Note: the PDK is modified. The flow below ran on IHP SG13G2 with a modified .lib file, in which the cells' delays, pin capacitances and power were randomly rescaled. The results are therefore not those of the original IHP SG13G2. The other PDK files (.lef, .gds, wire RC) are unchanged.

## src/rtl/clint_pkg.sv

```systemverilog
// clint_timer shared definitions: register offsets,
// reset constants and the register-select encoding.
package clint_pkg;

   localparam logic [7:0] MTIME_LO    = 8'h00;
   localparam logic [7:0] MTIME_HI    = 8'h04;
   localparam logic [7:0] MTIMECMP_LO = 8'h08;
   localparam logic [7:0] MTIMECMP_HI = 8'h0C;
   localparam logic [7:0] MSIP        = 8'h10;

   localparam logic [63:0] MTIMECMP_RST = 64'hFFFF_FFFF_FFFF_FFFF;
   localparam logic [63:0] MTIME_RST    = 64'h0;

   typedef enum logic [2:0] {
      SEL_MTIME_LO,
      SEL_MTIME_HI,
      SEL_CMP_LO,
      SEL_CMP_HI,
      SEL_MSIP,
      SEL_NONE
   } reg_sel_e;

   typedef struct packed {
      logic        valid;
      logic        err;
      logic [31:0] rdata;
   } rsp_t;

   // Replace one 32-bit half of a 64-bit register.
   function automatic logic [63:0] put_half(
      input logic [63:0] cur,
      input logic        hi,
      input logic [31:0] val
   );
      logic [63:0] r;
      r = cur;
      if (hi) r[63:32] = val;
      else    r[31:0]  = val;
      return r;
   endfunction

endpackage

```

## src/rtl/clint_timer_if.sv

```systemverilog
// Single-beat request/response port between the
// load/store unit (master) and the timer block (slave).
interface clint_timer_if #(
   parameter int unsigned ADDR_W = 5
);

   logic              req_valid;
   logic              req_ready;
   logic              req_we;
   logic [ADDR_W-1:0] req_addr;
   logic [31:0]       req_wdata;
   logic              rsp_valid;
   logic [31:0]       rsp_rdata;
   logic              rsp_err;

   modport master (
      output req_valid,
      output req_we,
      output req_addr,
      output req_wdata,
      input  req_ready,
      input  rsp_valid,
      input  rsp_rdata,
      input  rsp_err
   );

   modport slave (
      input  req_valid,
      input  req_we,
      input  req_addr,
      input  req_wdata,
      output req_ready,
      output rsp_valid,
      output rsp_rdata,
      output rsp_err
   );

endinterface

```

## src/rtl/clint_prescaler.sv

```systemverilog
// mtime prescaler: counts 0..DIV-1 and flags the
// wrap cycle so mtime advances once per DIV clocks.
module clint_prescaler #(
   parameter int unsigned DIV = 1
) (
   input  logic clk,
   input  logic reset_n,
   output logic tick
);

   localparam logic [15:0] LAST = 16'(DIV - 1);

   logic [15:0] cnt_q;

   assign tick = (cnt_q == LAST);

   // Free-running divider counter, restarts on wrap.
   always_ff @(posedge clk or negedge reset_n) begin
      if (!reset_n) begin
         cnt_q <= 16'h0;
      end else if (tick) begin
         cnt_q <= 16'h0;
      end else begin
         cnt_q <= cnt_q + 16'd1;
      end
   end

endmodule

```

## src/rtl/clint_timer.sv

```systemverilog
// Machine timer / software interrupt unit: mtime,
// mtimecmp and msip behind a single-beat port.
module clint_timer
   import clint_pkg::*;
#(
   parameter int unsigned TICK_DIV = 1,
   parameter int unsigned ADDR_W   = 5
) (
   input  logic          clk,
   input  logic          reset_n,
   clint_timer_if.slave  bus,
   output logic          timer_irq,
   output logic          soft_irq
);

   localparam logic [ADDR_W-1:0] A_MTIME_LO = ADDR_W'(MTIME_LO);
   localparam logic [ADDR_W-1:0] A_MTIME_HI = ADDR_W'(MTIME_HI);
   localparam logic [ADDR_W-1:0] A_CMP_LO   = ADDR_W'(MTIMECMP_LO);
   localparam logic [ADDR_W-1:0] A_CMP_HI   = ADDR_W'(MTIMECMP_HI);
   localparam logic [ADDR_W-1:0] A_MSIP     = ADDR_W'(MSIP);

   logic        tick;
   logic        accept;
   logic        misal;
   logic        wr;
   reg_sel_e    sel;
   logic [31:0] rd_data;
   logic [63:0] mtime_q;
   logic [63:0] mtime_d;
   logic [63:0] cmp_q;
   logic [63:0] cmp_d;
   logic        msip_q;
   logic        msip_d;
   rsp_t        rsp_q;
   rsp_t        rsp_d;

   clint_prescaler #(
      .DIV (TICK_DIV)
   ) u_presc (
      .clk     (clk),
      .reset_n (reset_n),
      .tick    (tick)
   );

   // No response backpressure exists, so a new request
   // is always welcome, even alongside a response beat.
   assign bus.req_ready = 1'b1;
   assign accept        = bus.req_valid & bus.req_ready;
   assign misal         = |bus.req_addr[1:0];
   assign wr            = accept & bus.req_we & (sel != SEL_NONE);

   // Offset decode; misaligned or unmapped offsets select nothing.
   always_comb begin
      sel = SEL_NONE;
      if (!misal) begin
         unique case (1'b1)
            (bus.req_addr == A_MTIME_LO): sel = SEL_MTIME_LO;
            (bus.req_addr == A_MTIME_HI): sel = SEL_MTIME_HI;
            (bus.req_addr == A_CMP_LO):   sel = SEL_CMP_LO;
            (bus.req_addr == A_CMP_HI):   sel = SEL_CMP_HI;
            (bus.req_addr == A_MSIP):     sel = SEL_MSIP;
            default:                      sel = SEL_NONE;
         endcase
      end
   end

   // Read mux over the pre-update register values.
   always_comb begin
      rd_data = 32'h0;
      unique case (sel)
         SEL_MTIME_LO: rd_data = mtime_q[31:0];
         SEL_MTIME_HI: rd_data = mtime_q[63:32];
         SEL_CMP_LO:   rd_data = cmp_q[31:0];
         SEL_CMP_HI:   rd_data = cmp_q[63:32];
         SEL_MSIP:     rd_data = {31'h0, msip_q};
         default:      rd_data = 32'h0;
      endcase
   end

   // Next-state for the register file. An mtime write
   // suppresses the same-cycle increment entirely.
   always_comb begin
      mtime_d = tick ? mtime_q + 64'd1 : mtime_q;
      cmp_d   = cmp_q;
      msip_d  = msip_q;
      if (wr) begin
         unique case (sel)
            SEL_MTIME_LO: mtime_d = put_half(mtime_q, 1'b0, bus.req_wdata);
            SEL_MTIME_HI: mtime_d = put_half(mtime_q, 1'b1, bus.req_wdata);
            SEL_CMP_LO:   cmp_d   = put_half(cmp_q, 1'b0, bus.req_wdata);
            SEL_CMP_HI:   cmp_d   = put_half(cmp_q, 1'b1, bus.req_wdata);
            SEL_MSIP:     msip_d  = bus.req_wdata[0];
            default:      ;
         endcase
      end
   end

   // Response beat: one cycle after acceptance, data only on good reads.
   always_comb begin
      rsp_d.valid = accept;
      rsp_d.err   = accept & (sel == SEL_NONE);
      rsp_d.rdata = (accept & ~bus.req_we) ? rd_data : 32'h0;
   end

   // Timer and software-interrupt registers.
   always_ff @(posedge clk or negedge reset_n) begin
      if (!reset_n) begin
         mtime_q <= MTIME_RST;
         cmp_q   <= MTIMECMP_RST;
         msip_q  <= 1'b0;
      end else begin
         mtime_q <= mtime_d;
         cmp_q   <= cmp_d;
         msip_q  <= msip_d;
      end
   end

   // Response pipeline register; reset drops any beat in flight.
   always_ff @(posedge clk or negedge reset_n) begin
      if (!reset_n) begin
         rsp_q <= '0;
      end else begin
         rsp_q <= rsp_d;
      end
   end

   // Registered level compare, one edge behind the registers.
   always_ff @(posedge clk or negedge reset_n) begin
      if (!reset_n) begin
         timer_irq <= 1'b0;
      end else begin
         timer_irq <= (mtime_q >= cmp_q);
      end
   end

   assign soft_irq      = msip_q;
   assign bus.rsp_valid = rsp_q.valid;
   assign bus.rsp_err   = rsp_q.err;
   assign bus.rsp_rdata = rsp_q.rdata;

endmodule

```

## src/flat_wrapper.sv

```systemverilog
// flat-port wrapper written by rule: the top's interface ports become plain ports
module clint_timer_flat import clint_pkg::*;
#(
   parameter int unsigned TICK_DIV = 1,
   parameter int unsigned ADDR_W   = 5
)
  (clk, reset_n, timer_irq, soft_irq, bus_req_valid, bus_req_we, bus_req_addr, bus_req_wdata, bus_req_ready, bus_rsp_valid, bus_rsp_rdata, bus_rsp_err);
  clint_timer_if #(.ADDR_W(ADDR_W)) bus_i ();
  input  logic clk;
  input  logic reset_n;
  output logic timer_irq;
  output logic soft_irq;
  input wire logic [$bits(bus_i.req_valid)-1:0] bus_req_valid;
  input wire logic [$bits(bus_i.req_we)-1:0] bus_req_we;
  input wire logic [$bits(bus_i.req_addr)-1:0] bus_req_addr;
  input wire logic [$bits(bus_i.req_wdata)-1:0] bus_req_wdata;
  output wire logic [$bits(bus_i.req_ready)-1:0] bus_req_ready;
  output wire logic [$bits(bus_i.rsp_valid)-1:0] bus_rsp_valid;
  output wire logic [$bits(bus_i.rsp_rdata)-1:0] bus_rsp_rdata;
  output wire logic [$bits(bus_i.rsp_err)-1:0] bus_rsp_err;
  assign bus_i.req_valid = bus_req_valid;
  assign bus_i.req_we = bus_req_we;
  assign bus_i.req_addr = bus_req_addr;
  assign bus_i.req_wdata = bus_req_wdata;
  assign bus_req_ready = bus_i.req_ready;
  assign bus_rsp_valid = bus_i.rsp_valid;
  assign bus_rsp_rdata = bus_i.rsp_rdata;
  assign bus_rsp_err = bus_i.rsp_err;
  clint_timer #(.TICK_DIV(TICK_DIV), .ADDR_W(ADDR_W)) u_core (.clk(clk), .reset_n(reset_n), .bus(bus_i), .timer_irq(timer_irq), .soft_irq(soft_irq));
endmodule
```

## config.mk

```make
export PLATFORM = ihp-sg13g2
export DESIGN_NAME = clint_timer_flat
export DESIGN_NICKNAME = d
export VERILOG_FILES = /design/src/rtl/clint_pkg.sv /design/src/rtl/clint_timer_if.sv /design/src/rtl/clint_prescaler.sv /design/src/rtl/clint_timer.sv /design/src/flat_wrapper.sv
export SDC_FILE = /design/constraint.sdc
export NUM_CORES = 1
export LEC_CHECK = 0
export ABC_CLOCK_PERIOD_IN_PS = 4400
export BUFFER_PORTS_ARGS = -buffer_cell sg13g2_buf_2
export CORE_AREA = 30 30 202 205
export DETAILED_ROUTE_END_ITERATION = 10
export DIE_AREA = 0 0 232 235
export LIB_FILES = /design/modified/sg13g2_stdcell_typ_1p20V_25C.lib
export PLACE_DENSITY = 0.95
export RECOVER_POWER = 50
export REMOVE_ABC_BUFFERS = 1
export SLEW_MARGIN = 20
export SYNTH_ARGS = -nofsm -noshare
export SYNTH_HDL_FRONTEND = slang
export SYNTH_SLANG_ARGS = --single-unit
```

## constraint.sdc

```tcl
create_clock -name clk -period 4.4 [get_ports clk]
set_clock_uncertainty 0.05 [all_clocks]
set_input_delay 0.22 -clock clk [delete_from_list [all_inputs] [get_ports clk]]
set_output_delay 0.22 -clock clk [all_outputs]
set_load 0.005 [all_outputs]
```

## ihp-sg13g2_excerpts/config.mk

```make
# Excerpt of ihp-sg13g2/config.mk
# The design's config.mk overrides what is set with ?=.
export DONT_USE_CELLS += \
sg13g2_lgcp_1 \
sg13g2_sighold \
sg13g2_slgcp_1 \
sg13g2_dfrbp_2
export IO_PLACER_V ?= Metal2
export IO_PLACER_H ?= Metal3
export CORE_MARGIN ?= 17.5
export PLACE_DENSITY ?= 0.65
export MIN_ROUTING_LAYER    ?= Metal2
export MAX_ROUTING_LAYER    ?= Metal5
```

## ihp-sg13g2_excerpts/tech.lef

```lef
# Excerpt of ihp-sg13g2/lef/sg13g2_tech.lef
LAYER Metal2
  TYPE ROUTING ;
  DIRECTION VERTICAL ;
  PITCH 0.48 ;
  WIDTH 0.20 ;
END Metal2
LAYER Metal3
  TYPE ROUTING ;
  DIRECTION HORIZONTAL ;
  PITCH 0.42 ;
  WIDTH 0.20 ;
END Metal3
LAYER Metal4
  TYPE ROUTING ;
  DIRECTION VERTICAL ;
  PITCH 0.48 ;
  WIDTH 0.20 ;
END Metal4
LAYER Metal5
  TYPE ROUTING ;
  DIRECTION HORIZONTAL ;
  PITCH 0.42 ;
  WIDTH 0.20 ;
END Metal5
# Excerpt of ihp-sg13g2/lef/sg13g2_stdcell.lef
SITE CoreSite
  CLASS CORE ;
  SIZE 0.48 BY 3.78 ;
END CoreSite
```

## ihp-sg13g2_excerpts/setRC.tcl

```tcl
# Excerpt of ihp-sg13g2/setRC.tcl
# Resistance in kohm and capacitance in pF, per um of wire. Final timing uses extracted values instead.
set_layer_rc -layer Metal2 -resistance 2.53519E-03 -capacitance 1.69121E-04
set_layer_rc -layer Metal3 -resistance 1.54329E-03 -capacitance 1.82832E-04
set_layer_rc -layer Metal4 -resistance 6.31424E-04 -capacitance 1.66454E-04
set_layer_rc -layer Metal5 -resistance 6.84051E-04 -capacitance 8.57431E-05
set_wire_rc -signal -resistance 2.07259E-03 -capacitance 1.73072E-04
set_wire_rc -clock -resistance 2.48603E-03 -capacitance 1.44812E-04
```

## ihp-sg13g2_excerpts/modified/cells.lib

```liberty
/* modified .lib: these are not the original PDK's values */
/* Excerpt of the modified library that the flow read. Cells: for some kinds of gate, the type with
   the most total area after synthesis of run 1. It also covers part of the worst setup path after
   synthesis of run 1. Delay tables are given for some arcs of that path, cut to the rows and
   columns near its slews and loads. Of an arc's conditions, only those that set its delay on the
   path are kept. Further tables are examples, with their first few index points only. Everything
   else is left out. */
/* /design/modified/sg13g2_stdcell_typ_1p20V_25C.lib (modified) */
library (sg13g2_stdcell_typ_1p20V_25C) {
  delay_model : table_lookup;
  capacitive_load_unit (1,pf);
  leakage_power_unit : "1pW";
  time_unit : "1ns";
  voltage_unit : "1V";
  nom_voltage : 1.2;
  power_lut_template (POWER_7x7ds1) {
    variable_1 : input_transition_time;
    variable_2 : total_output_net_capacitance;
  }
  lu_table_template (TIMING_DELAY_7x7ds1) {
    variable_1 : input_net_transition;
    variable_2 : total_output_net_capacitance;
  }
  power_lut_template (passive_POWER_7x1ds1) {
    variable_1 : input_transition_time;
  }
  cell (sg13g2_a21oi_1) {
    area : 9.072;
    cell_leakage_power : 43.5013;
    pin (Y) {
      direction : "output";
      function : "!((A1*A2)+B1)";
      max_capacitance : 0.3;
      internal_power () {
        related_pin : "B1";
        rise_power (POWER_7x7ds1) {
          index_1 ("0.0186, 0.0966, 0.174");
          index_2 ("0.001, 0.0234, 0.039");
          values ( \
            "0.00207249, 0.002486, 0.00244785", \
            "0.00201756, 0.00225601, 0.0023004", \
            "0.00215988, 0.00218527, 0.00224026" \
          );
        }
      }
    }
    pin (A1) {
      direction : "input";
      capacitance : 0.00325503;
    }
    pin (A2) {
      direction : "input";
      capacitance : 0.00329345;
    }
    pin (B1) {
      direction : "input";
      capacitance : 0.00310855;
    }
  }
  cell (sg13g2_a221oi_1) {
    area : 14.5152;
    pin (Y) {
      direction : "output";
      function : "!((A1*A2)+(B1*B2)+C1)";
      max_capacitance : 0.3;
      timing () {
        related_pin : "C1";
        timing_sense : negative_unate;
        timing_type : combinational;
        when : "(!A1 * !A2 * B1 * !B2)";
        cell_rise (TIMING_DELAY_7x7ds1) {
          index_1 ("0.0186, 0.0966");
          index_2 ("0.001, 0.0234, 0.039");
          values ( \
            "0.0413681, 0.154962, 0.232354", \
            "0.0606787, 0.176922, 0.254653" \
          );
        }
      }
    }
    pin (A1) {
      direction : "input";
      capacitance : 0.00320387;
    }
    pin (A2) {
      direction : "input";
      capacitance : 0.00324267;
    }
    pin (B1) {
      direction : "input";
      capacitance : 0.00315849;
    }
    pin (B2) {
      direction : "input";
      capacitance : 0.00326224;
    }
    pin (C1) {
      direction : "input";
      capacitance : 0.00308437;
    }
  }
  cell (sg13g2_and2_1) {
    area : 9.072;
    cell_leakage_power : 90.8226;
    pin (X) {
      direction : "output";
      function : "(A*B)";
      max_capacitance : 0.3;
    }
    pin (A) {
      direction : "input";
      capacitance : 0.0030765;
    }
    pin (B) {
      direction : "input";
      capacitance : 0.00306871;
    }
  }
  cell (sg13g2_and4_1) {
    area : 14.5152;
    pin (X) {
      direction : "output";
      function : "(A*B*C*D)";
      max_capacitance : 0.3;
      timing () {
        related_pin : "D";
        timing_sense : positive_unate;
        timing_type : combinational;
        cell_rise (TIMING_DELAY_7x7ds1) {
          index_1 ("0.0966, 0.174, 0.3294");
          index_2 ("0.001, 0.0234");
          values ( \
            "0.157562, 0.235797", \
            "0.176858, 0.256077", \
            "0.206525, 0.288291" \
          );
        }
      }
    }
    pin (A) {
      direction : "input";
      capacitance : 0.00286742;
    }
    pin (B) {
      direction : "input";
      capacitance : 0.00301991;
    }
    pin (C) {
      direction : "input";
      capacitance : 0.00301434;
    }
    pin (D) {
      direction : "input";
      capacitance : 0.00302397;
    }
  }
  cell (sg13g2_buf_1) {
    area : 7.2576;
    cell_leakage_power : 44.1268;
    pin (X) {
      direction : "output";
      function : "A";
      max_capacitance : 0.3;
    }
    pin (A) {
      direction : "input";
      capacitance : 0.0024671;
    }
  }
  cell (sg13g2_buf_16) {
    area : 45.36;
    pin (X) {
      direction : "output";
      function : "A";
      max_capacitance : 4.8;
      timing () {
        related_pin : "A";
        timing_sense : positive_unate;
        timing_type : combinational;
        cell_rise (TIMING_DELAY_7x7ds1) {
          index_1 ("0.0186, 0.0966");
          index_2 ("0.001, 0.3744");
          values ( \
            "0.0324624, 0.0753664", \
            "0.0542938, 0.0978901" \
          );
        }
      }
    }
    pin (A) {
      direction : "input";
      capacitance : 0.0185844;
    }
  }
  cell (sg13g2_dfrbpq_1) {
    area : 48.9888;
    cell_leakage_power : 321.625;
    pin (Q) {
      direction : "output";
      function : "IQ";
      max_capacitance : 0.3;
      timing () {
        related_pin : "CLK";
        timing_sense : non_unate;
        timing_type : rising_edge;
        cell_rise (TIMING_DELAY_7x7ds1) {
          index_1 ("0.0186, 0.0966");
          index_2 ("0.001, 0.0234, 0.039");
          values ( \
            "0.132865, 0.188323, 0.225141", \
            "0.164801, 0.220747, 0.257664" \
          );
        }
      }
    }
    pin (CLK) {
      direction : "input";
      capacitance : 0.00265889;
      internal_power () {
        rise_power (passive_POWER_7x1ds1) {
          index_1 ("0.0186, 0.0966");
          values ( \
            "0.0143608, 0.0138587" \
          );
        }
      }
    }
    pin (D) {
      direction : "input";
      capacitance : 0.00136284;
    }
    pin (RESET_B) {
      direction : "input";
      capacitance : 0.00488319;
    }
    ff (IQ,IQN) {
      clear : "RESET_B'";
      clocked_on : "CLK";
      next_state : "D";
    }
  }
  cell (sg13g2_inv_1) {
    area : 5.4432;
    cell_leakage_power : 36.5419;
    pin (Y) {
      direction : "output";
      function : "!(A)";
      max_capacitance : 0.3;
      timing () {
        related_pin : "A";
        timing_sense : negative_unate;
        timing_type : combinational;
        cell_rise (TIMING_DELAY_7x7ds1) {
          index_1 ("0.0186, 0.0966, 0.174");
          index_2 ("0.001, 0.0234, 0.039");
          values ( \
            "0.0137783, 0.0568809, 0.0858518", \
            "0.0266884, 0.0853439, 0.115469", \
            "0.0331377, 0.10789, 0.141529" \
          );
        }
      }
    }
    pin (A) {
      direction : "input";
      capacitance : 0.00301082;
    }
  }
  cell (sg13g2_mux2_1) {
    area : 18.144;
    cell_leakage_power : 93.6088;
    pin (X) {
      direction : "output";
      function : "(!S*A0)+(S*A1)";
      max_capacitance : 0.3;
      timing () {
        related_pin : "A0";
        timing_sense : positive_unate;
        timing_type : combinational;
        cell_rise (TIMING_DELAY_7x7ds1) {
          index_1 ("0.0186, 0.0966, 0.174");
          index_2 ("0.001, 0.0234");
          values ( \
            "0.043547, 0.0824729", \
            "0.0631221, 0.102231", \
            "0.0764428, 0.116044" \
          );
        }
      }
    }
    pin (A0) {
      direction : "input";
      capacitance : 0.00261372;
    }
    pin (A1) {
      direction : "input";
      capacitance : 0.00271153;
    }
    pin (S) {
      direction : "input";
      capacitance : 0.00474729;
    }
  }
  cell (sg13g2_nand2_1) {
    area : 7.2576;
    cell_leakage_power : 38.1854;
    pin (Y) {
      direction : "output";
      function : "!(A*B)";
      max_capacitance : 0.3;
    }
    pin (A) {
      direction : "input";
      capacitance : 0.00346312;
    }
    pin (B) {
      direction : "input";
      capacitance : 0.00357374;
    }
  }
  cell (sg13g2_nand4_1) {
    area : 10.8864;
    pin (Y) {
      direction : "output";
      function : "!(A*B*C*D)";
      max_capacitance : 0.3;
      timing () {
        related_pin : "D";
        timing_sense : negative_unate;
        timing_type : combinational;
        cell_fall (TIMING_DELAY_7x7ds1) {
          index_1 ("0.0186, 0.0966, 0.174");
          index_2 ("0.001, 0.0234");
          values ( \
            "0.0630468, 0.198276", \
            "0.0826834, 0.220389", \
            "0.09614, 0.238211" \
          );
        }
      }
    }
    pin (A) {
      direction : "input";
      capacitance : 0.00344524;
    }
    pin (B) {
      direction : "input";
      capacitance : 0.00361241;
    }
    pin (C) {
      direction : "input";
      capacitance : 0.00363488;
    }
    pin (D) {
      direction : "input";
      capacitance : 0.00359921;
    }
  }
  cell (sg13g2_nor2_1) {
    area : 7.2576;
    cell_leakage_power : 48.9249;
    pin (Y) {
      direction : "output";
      function : "!(A+B)";
      max_capacitance : 0.3;
    }
    pin (A) {
      direction : "input";
      capacitance : 0.00249336;
    }
    pin (B) {
      direction : "input";
      capacitance : 0.00239363;
    }
  }
  cell (sg13g2_nor4_2) {
    area : 21.7728;
    pin (Y) {
      direction : "output";
      function : "!(A+B+C+D)";
      max_capacitance : 0.6;
      timing () {
        related_pin : "C";
        timing_sense : negative_unate;
        timing_type : combinational;
        cell_rise (TIMING_DELAY_7x7ds1) {
          index_1 ("0.0966, 0.174");
          index_2 ("0.001, 0.0468, 0.078");
          values ( \
            "0.0714023, 0.24343, 0.35813", \
            "0.0812696, 0.258489, 0.373337" \
          );
        }
      }
    }
    pin (A) {
      direction : "input";
      capacitance : 0.00472228;
    }
    pin (B) {
      direction : "input";
      capacitance : 0.00468807;
    }
    pin (C) {
      direction : "input";
      capacitance : 0.00465109;
    }
    pin (D) {
      direction : "input";
      capacitance : 0.00453786;
    }
  }
  cell (sg13g2_o21ai_1) {
    area : 9.072;
    cell_leakage_power : 46.8568;
    pin (Y) {
      direction : "output";
      function : "!((A1+A2)*B1)";
      max_capacitance : 0.3;
      timing () {
        related_pin : "A2";
        timing_sense : negative_unate;
        timing_type : combinational;
        cell_rise (TIMING_DELAY_7x7ds1) {
          index_1 ("0.0966, 0.174");
          index_2 ("0.001, 0.0234");
          values ( \
            "0.0835025, 0.239392", \
            "0.103115, 0.272455" \
          );
        }
      }
      internal_power () {
        related_pin : "B1";
        rise_power (POWER_7x7ds1) {
          index_1 ("0.0186, 0.0966, 0.174");
          index_2 ("0.001, 0.0234, 0.039");
          values ( \
            "0.00215767, 0.00281199, 0.00280227", \
            "0.00196227, 0.00251127, 0.00256092", \
            "0.00215119, 0.00232698, 0.0025007" \
          );
        }
      }
    }
    pin (A1) {
      direction : "input";
      capacitance : 0.00313554;
    }
    pin (A2) {
      direction : "input";
      capacitance : 0.00310676;
    }
    pin (B1) {
      direction : "input";
      capacitance : 0.00298496;
    }
  }
  cell (sg13g2_or2_1) {
    area : 9.072;
    cell_leakage_power : 59.7454;
    pin (X) {
      direction : "output";
      function : "(A+B)";
      max_capacitance : 0.3;
      timing () {
        related_pin : "A";
        timing_sense : positive_unate;
        timing_type : combinational;
        cell_rise (TIMING_DELAY_7x7ds1) {
          index_1 ("0.0186, 0.0966");
          index_2 ("0.001, 0.0234");
          values ( \
            "0.0462207, 0.10032", \
            "0.0766949, 0.131223" \
          );
        }
      }
    }
    pin (A) {
      direction : "input";
      capacitance : 0.00251812;
    }
    pin (B) {
      direction : "input";
      capacitance : 0.00234306;
    }
  }
  cell (sg13g2_tiehi) {
    area : 7.2576;
    cell_leakage_power : 32.517;
    pin (L_HI) {
      direction : "output";
      function : "1";
    }
  }
  cell (sg13g2_xnor2_1) {
    area : 14.5152;
    cell_leakage_power : 132.442;
    pin (Y) {
      direction : "output";
      function : "!(A^B)";
      max_capacitance : 0.3;
      timing () {
        related_pin : "A";
        timing_sense : non_unate;
        timing_type : combinational;
        cell_rise (TIMING_DELAY_7x7ds1) {
          index_1 ("0.0186, 0.0966, 0.174");
          index_2 ("0.001, 0.0234");
          values ( \
            "0.042429, 0.145404", \
            "0.0639115, 0.170495", \
            "0.0772568, 0.192166" \
          );
        }
      }
    }
    pin (A) {
      direction : "input";
      capacitance : 0.00494718;
    }
    pin (B) {
      direction : "input";
      capacitance : 0.00447771;
    }
  }
}
```

(results with the modified .lib)
Use of the excerpt's cells after synthesis of run 1
Instances and area
  dfrbpq_1: count 180, area of all instances 8818.0 um^2
  o21ai_1: count 142, area of all instances 1288.2 um^2
  a21oi_1: count 127, area of all instances 1152.1 um^2
  buf_1: count 107, area of all instances 776.6 um^2
  a221oi_1: count 50, area of all instances 725.8 um^2
  nor2_1: count 96, area of all instances 696.7 um^2
  nand2_1: count 83, area of all instances 602.4 um^2
  xnor2_1: count 29, area of all instances 420.9 um^2
  nand4_1: count 36, area of all instances 391.9 um^2
  or2_1: count 43, area of all instances 390.1 um^2
  inv_1: count 49, area of all instances 266.7 um^2
  and2_1: count 25, area of all instances 226.8 um^2
  and4_1: count 9, area of all instances 130.6 um^2
  buf_16: count 1, area of all instances 45.4 um^2
  nor4_2: count 2, area of all instances 43.5 um^2
  mux2_1: count 1, area of all instances 18.1 um^2
  tiehi: count 1, area of all instances 7.3 um^2
  other types (18): count 295, area of all instances 3220.5 um^2
  total: count 1276, area of all instances 19221.7 um^2

Slew, load and delay along the worst setup path after synthesis of run 1
Ideal clock, no wire load.
Start of the path
  path type: register to register
  launch clock arrival: 0.0000 ns
Arc by arc
  dfrbpq_1: arc CLK -> Q, transitions rise -> rise, input slew 0.0000 ns, load capacitance 0.0189 pF, cell delay 0.1695 ns
  buf_16: arc A -> X, transitions rise -> rise, input slew 0.0730 ns, load capacitance 0.0228 pF, cell delay 0.0502 ns
  nand4_1: arc C -> Y, transitions rise -> fall, input slew 0.0129 ns, load capacitance 0.0094 pF, cell delay 0.1093 ns
  nor4_2: arc C -> Y, transitions fall -> rise, input slew 0.1061 ns, load capacitance 0.0181 pF, cell delay 0.1370 ns
  and4_1: arc D -> X, transitions rise -> rise, input slew 0.1337 ns, load capacitance 0.0095 pF, cell delay 0.1966 ns
  buf_8: arc A -> X, transitions rise -> rise, input slew 0.0604 ns, load capacitance 0.0281 pF, cell delay 0.0504 ns
  and4_2: arc C -> X, transitions rise -> rise, input slew 0.0170 ns, load capacitance 0.0108 pF, cell delay 0.1734 ns
  nand4_1: arc D -> Y, transitions rise -> fall, input slew 0.0537 ns, load capacitance 0.0139 pF, cell delay 0.1507 ns
  o21ai_1: arc A2 -> Y, transitions fall -> rise, input slew 0.1415 ns, load capacitance 0.0033 pF, cell delay 0.1120 ns
  a21oi_1: arc A2 -> Y, transitions rise -> fall, input slew 0.0838 ns, load capacitance 0.0030 pF, cell delay 0.0523 ns
  a221oi_1: arc C1 -> Y, transitions fall -> rise, input slew 0.0307 ns, load capacitance 0.0014 pF, cell delay 0.0462 ns
At the end point
  arrival: 1.2476 ns
  required time: 4.2407 ns
  setup slack: 2.9932 ns

(results with the modified .lib)
==> flow_summary.ini, run 1 <==
[routing]
detail_route.wirelength_um = 43400
post_drt_via_cell_ratio = 7.46
routed-via-count = 10579
routed-wl-metal4_um = 4440
metal2_length_um = 21000
detail_route.wl_per_cell_um = 30.6
drt-pass1-iter-count = 5
postRouteAntennaNets = 0
drt-initial-drc-count = 982
drc = 0
route.metal3.wl_um = 17800

[pwr]
static_leakage_nw = 362
power.total_mw = 4.87
pwr_density_cell_nw_per_um2 = 228
vdd.ir_drop.worst_uv = 4060

[cts]
post-cts-setup-buffer-count = 0
worstSkewPairLatency_ns = 0.21
tritoncts.num_buffers = 49
clk_pin_slew_worst_paths_ns = 0.02
clockRootBuffer = buf_8
clock_tree.htree_level_count = 5
cts_resized = 0
cts_hold_buffers = 0
clkSinkCount = 180
clk_path_buf_depth = 3
tritoncts_clock_tree = built

[synthesis]
ys_seq_elements = 180
syn-cell-area_sq_um = 19200
yosys-top-cells-area = dfrbpq_1 (46%), o21ai_1 (6.7%), a21oi_1 (6.0%)
portion_of_synthesized_cell_area_occupied_by_the_leading_cell_type_pct = 45.9
synth-warning-count = 1
predominant_post_synthesis_flop_cell = dfrbpq_1
synth_top_cell_by_area = dfrbpq_1
synth_seq_area_share_pct = 45.9
netlist_instances = 1276
yosysUniqueCellTypes = 35
postSynthAreaPerCell_sq_um = 15.1

[floorplanning]
core_region_area_sq_um = 29800
vertical_extent_of_the_die_um = 235
dieWidth_um = 232
start_util_pct = 64.5
num_rows = 46
pin_count = 78
tapcell.inserted = 0
dieArea_sq_um = 54500

[sta]
final-hold-violation-count = 0
timing_worst_slew_pin_value_ns = 0.434
max_freq_mhz = 533
timing.final.ws_setup_ns = 2.52
rsz_0062_raised_after_global_routing = no
final_max_slew_viol_count = 0
final.period_utilization_pct = 42.6
timing.max_slew.rel_slack_pct = 82.7
fin_tns_setup_ns = 0
fanout_violations = 1
setup-violations-final = 0
finalCriticalPeriod_ns = 1.88

[worst_setup_path]
regToRegSetupSlack_ns = 2.52
critical_path.reg2reg.endpoint = u_core.mtime_q[63]
criticalPathCategory = reg2reg
critical_path.endpoint_type = flip-flop
timing.critical_path.mode_cell = nand4_1
cpLargestDelayFamily = simple AND/OR/NAND/NOR gates
worst_setup_path_startpoint = u_core.mtime_q[7]
critical_path_arrival_ns = 1.94
critical_path_buf_inv_count = 0
critPathMaxFanout = 8
cell_chain_critical_path = nand4_1, nor4_2, and4_1, nand4_1, nor4_1, nand4_1, or3_1, nand3_1
cell_with_the_largest_stage_delay_on_the_worst_path = nor4_1
critical_path_startpoint_category = flip-flop
timing.critical_path.required_ns = 4.46
critPathMaxStageDelay_ns = 0.35
reg2regPathDepth = 8
beginning_of_the_worst_register_to_register_path = u_core.mtime_q[7]

[global_routing]
grt_start_max_net_pins = 17
grt_first_pass_wirelength_um = 67200
all_layer_gr_usage_pct = 10.4
vias_in_the_first_global_route = 9850
grt_remaining_overflow = 0
antenna_found_initial = 0

[final_layout]
drive_gt1_share_pct = 7.55
finish.net_count = 1449
diodes = 0
fillCellCount = 1297
final_core_util_pct = 71.7
syn2layout_area_growth_pct = 11.2

[placement]
placement.setup.worst_slack_ns = 2.60
gp_congestion = 0.507
numPortBuffers = 76
place_hpwl_um = 33100

[run_status]
failed_checks = fanout limit
run_status = finished, violations left

[flow_run]
drv.max_cap_violation_count = 0

[min_path]
min-delay-start = bus_req_valid
worstHoldPathType = in2reg
min_delay_worst_endpoint = u_core.bus.rsp_valid
hold_path_cells = 1
worst max path at each step:
stage / depth (start not counted) / slack (ns) / end
finish: 8 / 2.52 / u_core.mtime_q[63]
global route: 8 / 2.45 / u_core.mtime_q[63]
CTS: 8 / 2.59 / u_core.mtime_q[63]
detailed placement: 8 / 2.60 / u_core.mtime_q[63]
global placement: 8 / 2.68 / u_core.mtime_q[63]
floorplan: 6 / 1.82 / u_core.mtime_q[63]
synthesized netlist by cell type (24+ instances only):
cell / instances
dfrbpq_1: 180
a22oi_1: 50
a21o_1: 43
nor2_1: 96
nand3_1: 41
and2_1: 25
xnor2_1: 29
nor4_1: 24
or2_1: 43
nand2b_1: 38
buf_1: 107
nand4_1: 36
inv_1: 49
o21ai_1: 142
a21oi_1: 127
nor3_1: 30
a221oi_1: 50
nand2_1: 83
kinds of logic (layout without fill, tap and decap cells):
group	count (synthesis)	in the layout	share of synthesized area [%]
multiplexers	1	1	0.0944
buffers and inverters	177	319	6.86
AO/OA/AOI/OAI	412	412	22.1
XOR/XNOR	45	45	3.40
flip-flops	180	180	45.9
other	1	1	0.0378
AND/OR/NAND/NOR	460	460	21.6
state kept, by name (all words and copies together), names as in the netlist:
name                  cells
u_core.mtime_q           64
u_core.cmp_q             64
u_core.bus.rsp_err        1
u_core.soft_irq           1
u_core.timer_irq          1
u_core.bus.rsp_rdata     32
u_core.bus.rsp_valid      1
u_core.u_presc.cnt_q     16
layout by cell type, fill, tap and decap left out:
| cell | synthesis | routed |
|---|---|---|
| dfrbpq_1 | 180 | 180 |
| buf_1 | 107 | 172 |
| o21ai_1 | 142 | 142 |
| a21oi_1 | 127 | 127 |
| nor2_1 | 96 | 96 |
| nand2_1 | 83 | 83 |
| a221oi_1 | 50 | 50 |
| a22oi_1 | 50 | 50 |
| inv_1 | 49 | 49 |
| buf_2 | 16 | 49 |
| or2_1 | 43 | 43 |
| a21o_1 | 43 | 43 |
| nand3_1 | 41 | 41 |
| nand2b_1 | 38 | 38 |
| nand4_1 | 36 | 36 |
| buf_8 | 3 | 33 |
| nor3_1 | 30 | 30 |
| xnor2_1 | 29 | 29 |
| and2_1 | 25 | 25 |
| nor4_1 | 24 | 24 |
| xor2_1 | 16 | 16 |
| buf_16 | 1 | 16 |
| and4_1 | 9 | 9 |
| or3_1 | 9 | 9 |
| nand3b_1 | 5 | 5 |
| nor2b_1 | 5 | 5 |
| or4_1 | 4 | 4 |
| and3_2 | 4 | 4 |
| and3_1 | 3 | 3 |
| nor4_2 | 2 | 2 |
| nor3_2 | 2 | 2 |
| mux2_1 | 1 | 1 |
| and4_2 | 1 | 1 |
| tiehi | 1 | 1 |
worst reg2reg max path: stages (launching register included):
cell and delay (ns):
dfrbpq_1 0.21, nand4_1 0.16, nor4_2 0.20, and4_1 0.29
nand4_1 0.16, nor4_1 0.35, nand4_1 0.19, or3_1 0.14
nand3_1 0.03
power by group:
| group | switching (mW) | total [mW] | internal (mW) |
|---|---|---|---|
| registers | 0.0870 | 3.11 | 3.03 |
| clock network | 0.542 | 1.46 | 0.913 |
| logic | 0.192 | 0.298 | 0.105 |
| total | 0.821 | 4.87 | 4.05 |
layout make-up:
cell class	instances	area, sq um	area share (%)
Clock buffer	61	1610	7.55
Timing Repair Buffer	209	1580	7.41
Inverter	49	267	1.25
Multi-Input combinational cell	918	9080	42.5
Sequential cell	180	8820	41.3
Tie cell	1	7.26	0.0340
through the flow:
step | hold WS (ns) | cells | cell area [sq um]
3_3_place_gp | 0.175 | 1357 | 19800
6_report | 0.0472 | 1418 | 21400
4_1_cts | 0.0252 | 1418 | 21400
5_1_grt | 0.0156 | 1418 | 21400
3_5_place_dp | 0.189 | 1357 | 19800
2_1_floorplan | 0.161 | 1148 | 18200
routing by layer:
layer   vias to the layer above  track usage, %  share of wire [%]
Metal1                     4957               -                  -
Metal2                     4817            27.1                 48
Metal3                      777            15.0                 41
Metal4                       28           0.909                 10
Metal5                        -               0               0.37
Note: power is estimated with default switching activity, not from simulation.
==> run 2: changes to the inputs <==
--- a/config.mk
+++ b/config.mk
@@ -5,13 +5,13 @@
 export SDC_FILE = /design/constraint.sdc
 export NUM_CORES = 1
 export LEC_CHECK = 0
-export ABC_CLOCK_PERIOD_IN_PS = 4400
+export ABC_CLOCK_PERIOD_IN_PS = 1780
 export BUFFER_PORTS_ARGS = -buffer_cell sg13g2_buf_2
-export CORE_AREA = 30 30 202 205
+export CORE_AREA = 30 30 209 212
 export DETAILED_ROUTE_END_ITERATION = 10
-export DIE_AREA = 0 0 232 235
+export DIE_AREA = 0 0 239 242
 export LIB_FILES = /design/modified/sg13g2_stdcell_typ_1p20V_25C.lib
-export PLACE_DENSITY = 0.95
+export PLACE_DENSITY = 0.9
 export RECOVER_POWER = 50
 export REMOVE_ABC_BUFFERS = 1
 export SLEW_MARGIN = 20
==> constraint.sdc (replaced) <==
create_clock -name clk -period 1.78 [get_ports clk]
set_clock_uncertainty 0.05 [all_clocks]
set_input_delay 0.089 -clock clk [delete_from_list [all_inputs] [get_ports clk]]
set_output_delay 0.089 -clock clk [all_outputs]
set_load 0.005 [all_outputs]
(results with the modified .lib)
==> run 2 against run 1 <==
Effect of this change: routed wire length increased by 1.3%; hold slack gained 0.045 ns; critical path depth unchanged; register-to-register slack worse by 2.3 ns; critical endpoint is now u_core.mtime_q[58]; core utilization down 3.7 points; the run still ends with fanout limit unresolved; design area rose by 3.1%; die area grew 6.1%.
==> flow_summary.ini, run 2 (synthesis gave the netlist of run 1 again) <==
[sta]
timing.max_slew.rel_slack_pct = 88.7
final-hold-violation-count = 0
finalCriticalPeriod_ns = 1.60
timing_worst_slew_pin_value_ns = 0.284
fanout_violations = 1
finalHoldWorstSlack_ns = 0.0921
final.period_utilization_pct = 89.7
rsz_0062_raised_after_global_routing = no
setup-violations-final = 0
fin_tns_setup_ns = 0
max_freq_mhz = 626
final_max_slew_viol_count = 0

[worst_setup_path]
critPathMaxStageDelay_ns = 0.24
critPathMaxFanout = 8
critical_path_buf_inv_count = 0
critical_path.endpoint_type = flip-flop
cell_with_the_largest_stage_delay_on_the_worst_path = and4_1
critical_path_arrival_ns = 1.64
cell_chain_critical_path = and4_1, nand4_1, nor3_2, and4_2, nand4_1, o21ai_1, a21oi_1, a221oi_1
beginning_of_the_worst_register_to_register_path = u_core.mtime_q[25]
cpLargestDelayFamily = simple AND/OR/NAND/NOR gates
timing.critical_path.mode_cell = nand4_1
worst_setup_path_startpoint = u_core.mtime_q[25]
critical_path_startpoint_category = flip-flop
criticalPathCategory = reg2reg
timing.critical_path.required_ns = 1.82

[floorplanning]
vertical_extent_of_the_die_um = 242
tapcell.inserted = 0
dieWidth_um = 239
start_util_pct = 59.3
core_region_area_sq_um = 32400
dieArea_sq_um = 57800
num_rows = 48
pin_count = 78

[global_routing]
vias_in_the_first_global_route = 10064
grt_start_max_net_pins = 17
grt_first_pass_wirelength_um = 69400
grt_remaining_overflow = 0
all_layer_gr_usage_pct = 10.0
antenna_found_initial = 0

[routing]
detail_route.wl_per_cell_um = 30.1
routed-via-count = 10604
drc = 0
detail_route.wirelength_um = 44000
drt-pass1-iter-count = 5
postRouteAntennaNets = 0
post_drt_via_cell_ratio = 7.25
drt-initial-drc-count = 978

[final_layout]
syn2layout_area_growth_pct = 14.6
fillCellCount = 1503
most_frequent_cells_in_the_layout = dfrbpq_1 (180), buf_1 (177), o21ai_1 (142)
drive_gt1_share_pct = 7.66
layout_commonest_cell = dfrbpq_1
layout.cells.non_filler = 1463
finish.net_count = 1494
diodes = 0

[placement]
placed_cells = 1367
place_hpwl_um = 33200
gp_congestion = 0.500
numPortBuffers = 76

[pwr]
power.total_mw = 12.1
static_leakage_nw = 429
vdd.ir_drop.worst_uv = 6900
pwr_density_cell_nw_per_um2 = 548

[cts]
clockRootBuffer = buf_8
tritoncts.num_buffers = 49
tritoncts_clock_tree = built
post-cts-setup-buffer-count = 0
cts_resized = 0
clk_pin_slew_worst_paths_ns = 0.02
clkSinkCount = 180
clock_tree.htree_level_count = 5
worstSkewPairLatency_ns = 0.21
clk_path_buf_depth = 3

[run_status]
failed_checks = fanout limit
run_status = finished, violations left

[min_path]
worstHoldPathType = in2reg
min-delay-start = bus_req_we

[flow_run]
drv.max_cap_violation_count = 0
[run 2: changes by cell type in the layout (fill, tap and decap cells not counted)]
cell           before  now
dlygate4sd3_1       0   35
buf_1             172  177
buf_2              49   53
buf_8              33   34
[run 2: path summary, 6_finish.rpt]
kind | to | slack, ns | cells after the start
worst max-delay path | u_core.mtime_q[58] | 0.18 | 8
worst min-delay path | u_core.mtime_q[32] | 0.09 | 6
worst max register to register | u_core.mtime_q[58] | 0.18 | 8
worst min register to register | u_core.u_presc.cnt_q[15] | 0.18 | 1
max in group asynchronous | u_core.cmp_q[27] | 0.87 | 6
min in group asynchronous | u_core.mtime_q[37] | 0.26 | 2
[run 2: worst min-delay path, stage by stage]
cell	delay, ns
buf_2	0.04
nand2_1	0.04
nor3_1	0.03
buf_2	0.06
nor2_1	0.04
nor2_1	0.02
[run 2: timing repair]
item / CTS / global route
hold buffers: 35 / 0
endpoints found under the hold margin: 79 / 0
endpoints found under the setup margin: 0 / 0
[run 2: per-layer routing]
layer   routed length [um]  part of all wire, %  global-route usage, %  up-vias
Metal1                   -                    -                      -     5054
Metal3               18000                   41                   14.5      653
Metal5                  44                 0.10                      0        -
Metal2               21800                   50                   26.5     4891
Metal4                4130                  9.4                  0.658        6
[run 2: through the flow]
| step | area, sq um | utilization, % | setup slack (ns) |
|---|---|---|---|
| after floorplan | 18200 | - | -0.672 |
| after global placement | 19900 | 61.5 | 0.280 |
| after detailed placement | 19900 | 61.5 | 0.212 |
| after CTS | 22100 | 68.2 | 0.215 |
| after global routing | 22000 | 68.0 | 0.0463 |
| final | 22000 | 68.0 | 0.183 |
[run 2: final cells by class]
type	instances	area, sq um	area share, %
repair buffers	254	2250	10.2
clock buffers	61	1610	7.32
flip-flops and latches	180	8820	40.0
multi-input cells	918	9080	41.2
tie cells	1	7.26	0.0329
inverters	49	267	1.21
[run 2: where the power goes]
part	switching [mW]	internal (mW)
logic	0.472	0.295
registers	0.220	7.48
clock network	1.35	2.26
total	2.04	10.0
==> run 3: changes to the inputs <==
--- a/config.mk
+++ b/config.mk
@@ -7,11 +7,11 @@
 export LEC_CHECK = 0
 export ABC_CLOCK_PERIOD_IN_PS = 1780
 export BUFFER_PORTS_ARGS = -buffer_cell sg13g2_buf_2
-export CORE_AREA = 30 30 209 212
+export CORE_AREA = 30 30 212 215
 export DETAILED_ROUTE_END_ITERATION = 10
-export DIE_AREA = 0 0 239 242
+export DIE_AREA = 0 0 242 245
 export LIB_FILES = /design/modified/sg13g2_stdcell_typ_1p20V_25C.lib
-export PLACE_DENSITY = 0.9
+export PLACE_DENSITY = 0.87
 export RECOVER_POWER = 50
 export REMOVE_ABC_BUFFERS = 1
 export SLEW_MARGIN = 20
==> constraint.sdc (replaced) <==
create_clock -name clk -period 1.78 [get_ports clk]
set_clock_uncertainty 0.05 [all_clocks]
set_input_delay 0.356 -clock clk [delete_from_list [all_inputs] [get_ports clk]]
set_output_delay 0.356 -clock clk [all_outputs]
set_load 0.005 [all_outputs]
(results with the modified .lib)
==> run 3 against run 2 <==
Effect of this change: the flow still finishes with violations (fanout limit); total power decreased by 0.16%; sequential share of layout area increased by 0.75 points; maximum frequency decreased by 0.99%; critical path type unchanged; critical endpoint is now u_core.mtime_q[63]; largest power group unchanged; highest routed layer unchanged.
==> flow_summary.ini, run 3 (synthesis gave the netlist of run 1 again) <==
[final_layout]
layout_commonest_cell = dfrbpq_1
syn2layout_area_growth_pct = 12.5
finish.net_count = 1479
final_core_util_pct = 65.7
drive_gt1_share_pct = 9.19
fillCellCount = 1592
diodes = 0
most_frequent_cells_in_the_layout = dfrbpq_1 (180), buf_1 (177), o21ai_1 (142)
layout.cells.non_filler = 1448

[cts]
clk_pin_slew_worst_paths_ns = 0.02
tritoncts.num_buffers = 49
clockRootBuffer = buf_8
worstSkewPairLatency_ns = 0.21
tritoncts_clock_tree = built
clk_path_buf_depth = 3
clock_tree.htree_level_count = 5
clkSinkCount = 180

[floorplanning]
start_util_pct = 58.4
tapcell.inserted = 0
num_rows = 48
core_region_area_sq_um = 32900
dieWidth_um = 242
dieArea_sq_um = 59300
pin_count = 78
vertical_extent_of_the_die_um = 245

[placement]
placed_cells = 1387
place_hpwl_um = 34000
placement.setup.worst_slack_ns = 0.198
gp_congestion = 0.494
numPortBuffers = 76

[global_routing]
all_layer_gr_usage_pct = 9.78
grt_start_max_net_pins = 17
grt_first_pass_wirelength_um = 68300
antenna_found_initial = 0
vias_in_the_first_global_route = 9756
grt_remaining_overflow = 0

[sta]
final_max_slew_viol_count = 0
finalCriticalPeriod_ns = 1.61
fanout_violations = 1
final.period_utilization_pct = 90.6
setup-violations-final = 0
max_freq_mhz = 620
final-hold-violation-count = 0
timing.max_slew.rel_slack_pct = 85.9
rsz_0062_raised_after_global_routing = no
timing.final.ws_setup_ns = 0.167
finalHoldWorstSlack_ns = 0.186
timing_worst_slew_pin_value_ns = 0.354

[min_path]
worstHoldPathType = reg2reg
hold_path_cells = 1

[routing]
detail_route.wl_per_cell_um = 30.9
routed-via-count = 10632
postRouteAntennaNets = 0
post_drt_via_cell_ratio = 7.34
drc = 0
routed-wl-metal4_um = 4590
detail_route.wirelength_um = 44700
drt-pass1-iter-count = 4
drt-initial-drc-count = 951
metal2_length_um = 21600
route.metal3.wl_um = 18400

[worst_setup_path]
critical_path_arrival_ns = 1.68
critical_path.endpoint_type = flip-flop
cell_chain_critical_path = and4_1, nand4_1, nor3_2, nand4_1, nor4_1, buf_1, nand4_1, or3_1, nand3_1
cpLargestDelayFamily = simple AND/OR/NAND/NOR gates
critPathMaxStageDelay_ns = 0.24
critical_path_startpoint_category = flip-flop
criticalPathCategory = reg2reg
cell_with_the_largest_stage_delay_on_the_worst_path = and4_1
reg2regPathDepth = 9
timing.critical_path.mode_cell = nand4_1
critPathMaxFanout = 8
critical_path_buf_inv_count = 1
critical_path_cell_count = 9
timing.critical_path.required_ns = 1.84

[run_status]
failed_checks = fanout limit
run_status = finished, violations left

[pwr]
vdd.ir_drop.worst_uv = 10200
static_leakage_nw = 456
pwr_density_cell_nw_per_um2 = 557

[flow_run]
drv.max_cap_violation_count = 0
-- run 3: cell count changes in the layout (fill, tap and decap cells not counted), sizes merged --
cell,change
buf,+20
dlygate4sd3,-35
-- run 3: path summary, 6_finish.rpt --
path / from / end / slack, ns
worst max-delay path: u_core.mtime_q[25] / u_core.mtime_q[63] / 0.17
worst min-delay path: u_core.u_presc.cnt_q[7] / u_core.u_presc.cnt_q[7] / 0.19
worst max register to register: u_core.mtime_q[25] / u_core.mtime_q[63] / 0.17
worst min register to register: u_core.u_presc.cnt_q[7] / u_core.u_presc.cnt_q[7] / 0.19
max in group asynchronous: reset_n / u_core.u_presc.cnt_q[6] / 0.83
min in group asynchronous: reset_n / u_core.cmp_q[44] / 0.33
-- run 3: layer usage --
| metal | track usage (%) | part of all wire, % | up-vias |
|---|---|---|---|
| Metal5 | 0 | 0.22 | - |
| Metal4 | 0.726 | 10 | 12 |
| Metal3 | 14.4 | 41 | 728 |
| Metal2 | 25.1 | 48 | 4880 |
| Metal1 | - | - | 5012 |
-- run 3: power breakdown --
group	total (mW)	switching, mW	internal (mW)
combinational	0.747	0.483	0.264
sequential	7.70	0.214	7.48
clock	3.61	1.36	2.26
total	12.1	2.05	10.0
-- run 3: cell type report --
type	count	area, sq um	share of cell area, %
Tie cell	1	7.26	0.0335
Sequential cell	180	8820	40.8
Clock buffer	61	1610	7.46
Inverter	49	267	1.23
Multi-Input combinational cell	918	9080	42.0
Timing Repair Buffer	239	1850	8.54
-- run 3: through the flow --
stage          instance area [sq um]  setup TNS [ns]  power, mW
2_1_floorplan                  18200          -79.48       8.08
3_3_place_gp                   20100               0       8.40
3_5_place_dp                   20100               0       8.44
4_1_cts                        21700               0       12.0
5_1_grt                        21600               0       12.4
6_report                       21600               0       12.1
-- run 3: timing repair --
action / 4_1_cts / 5_1_grt
setup buffers: 0 / 0
setup endpoints to repair: 0 / 1
hold buffers: 0 / 0
endpoints found under the hold margin: 0 / 0
gates resized for setup: 0 / 1
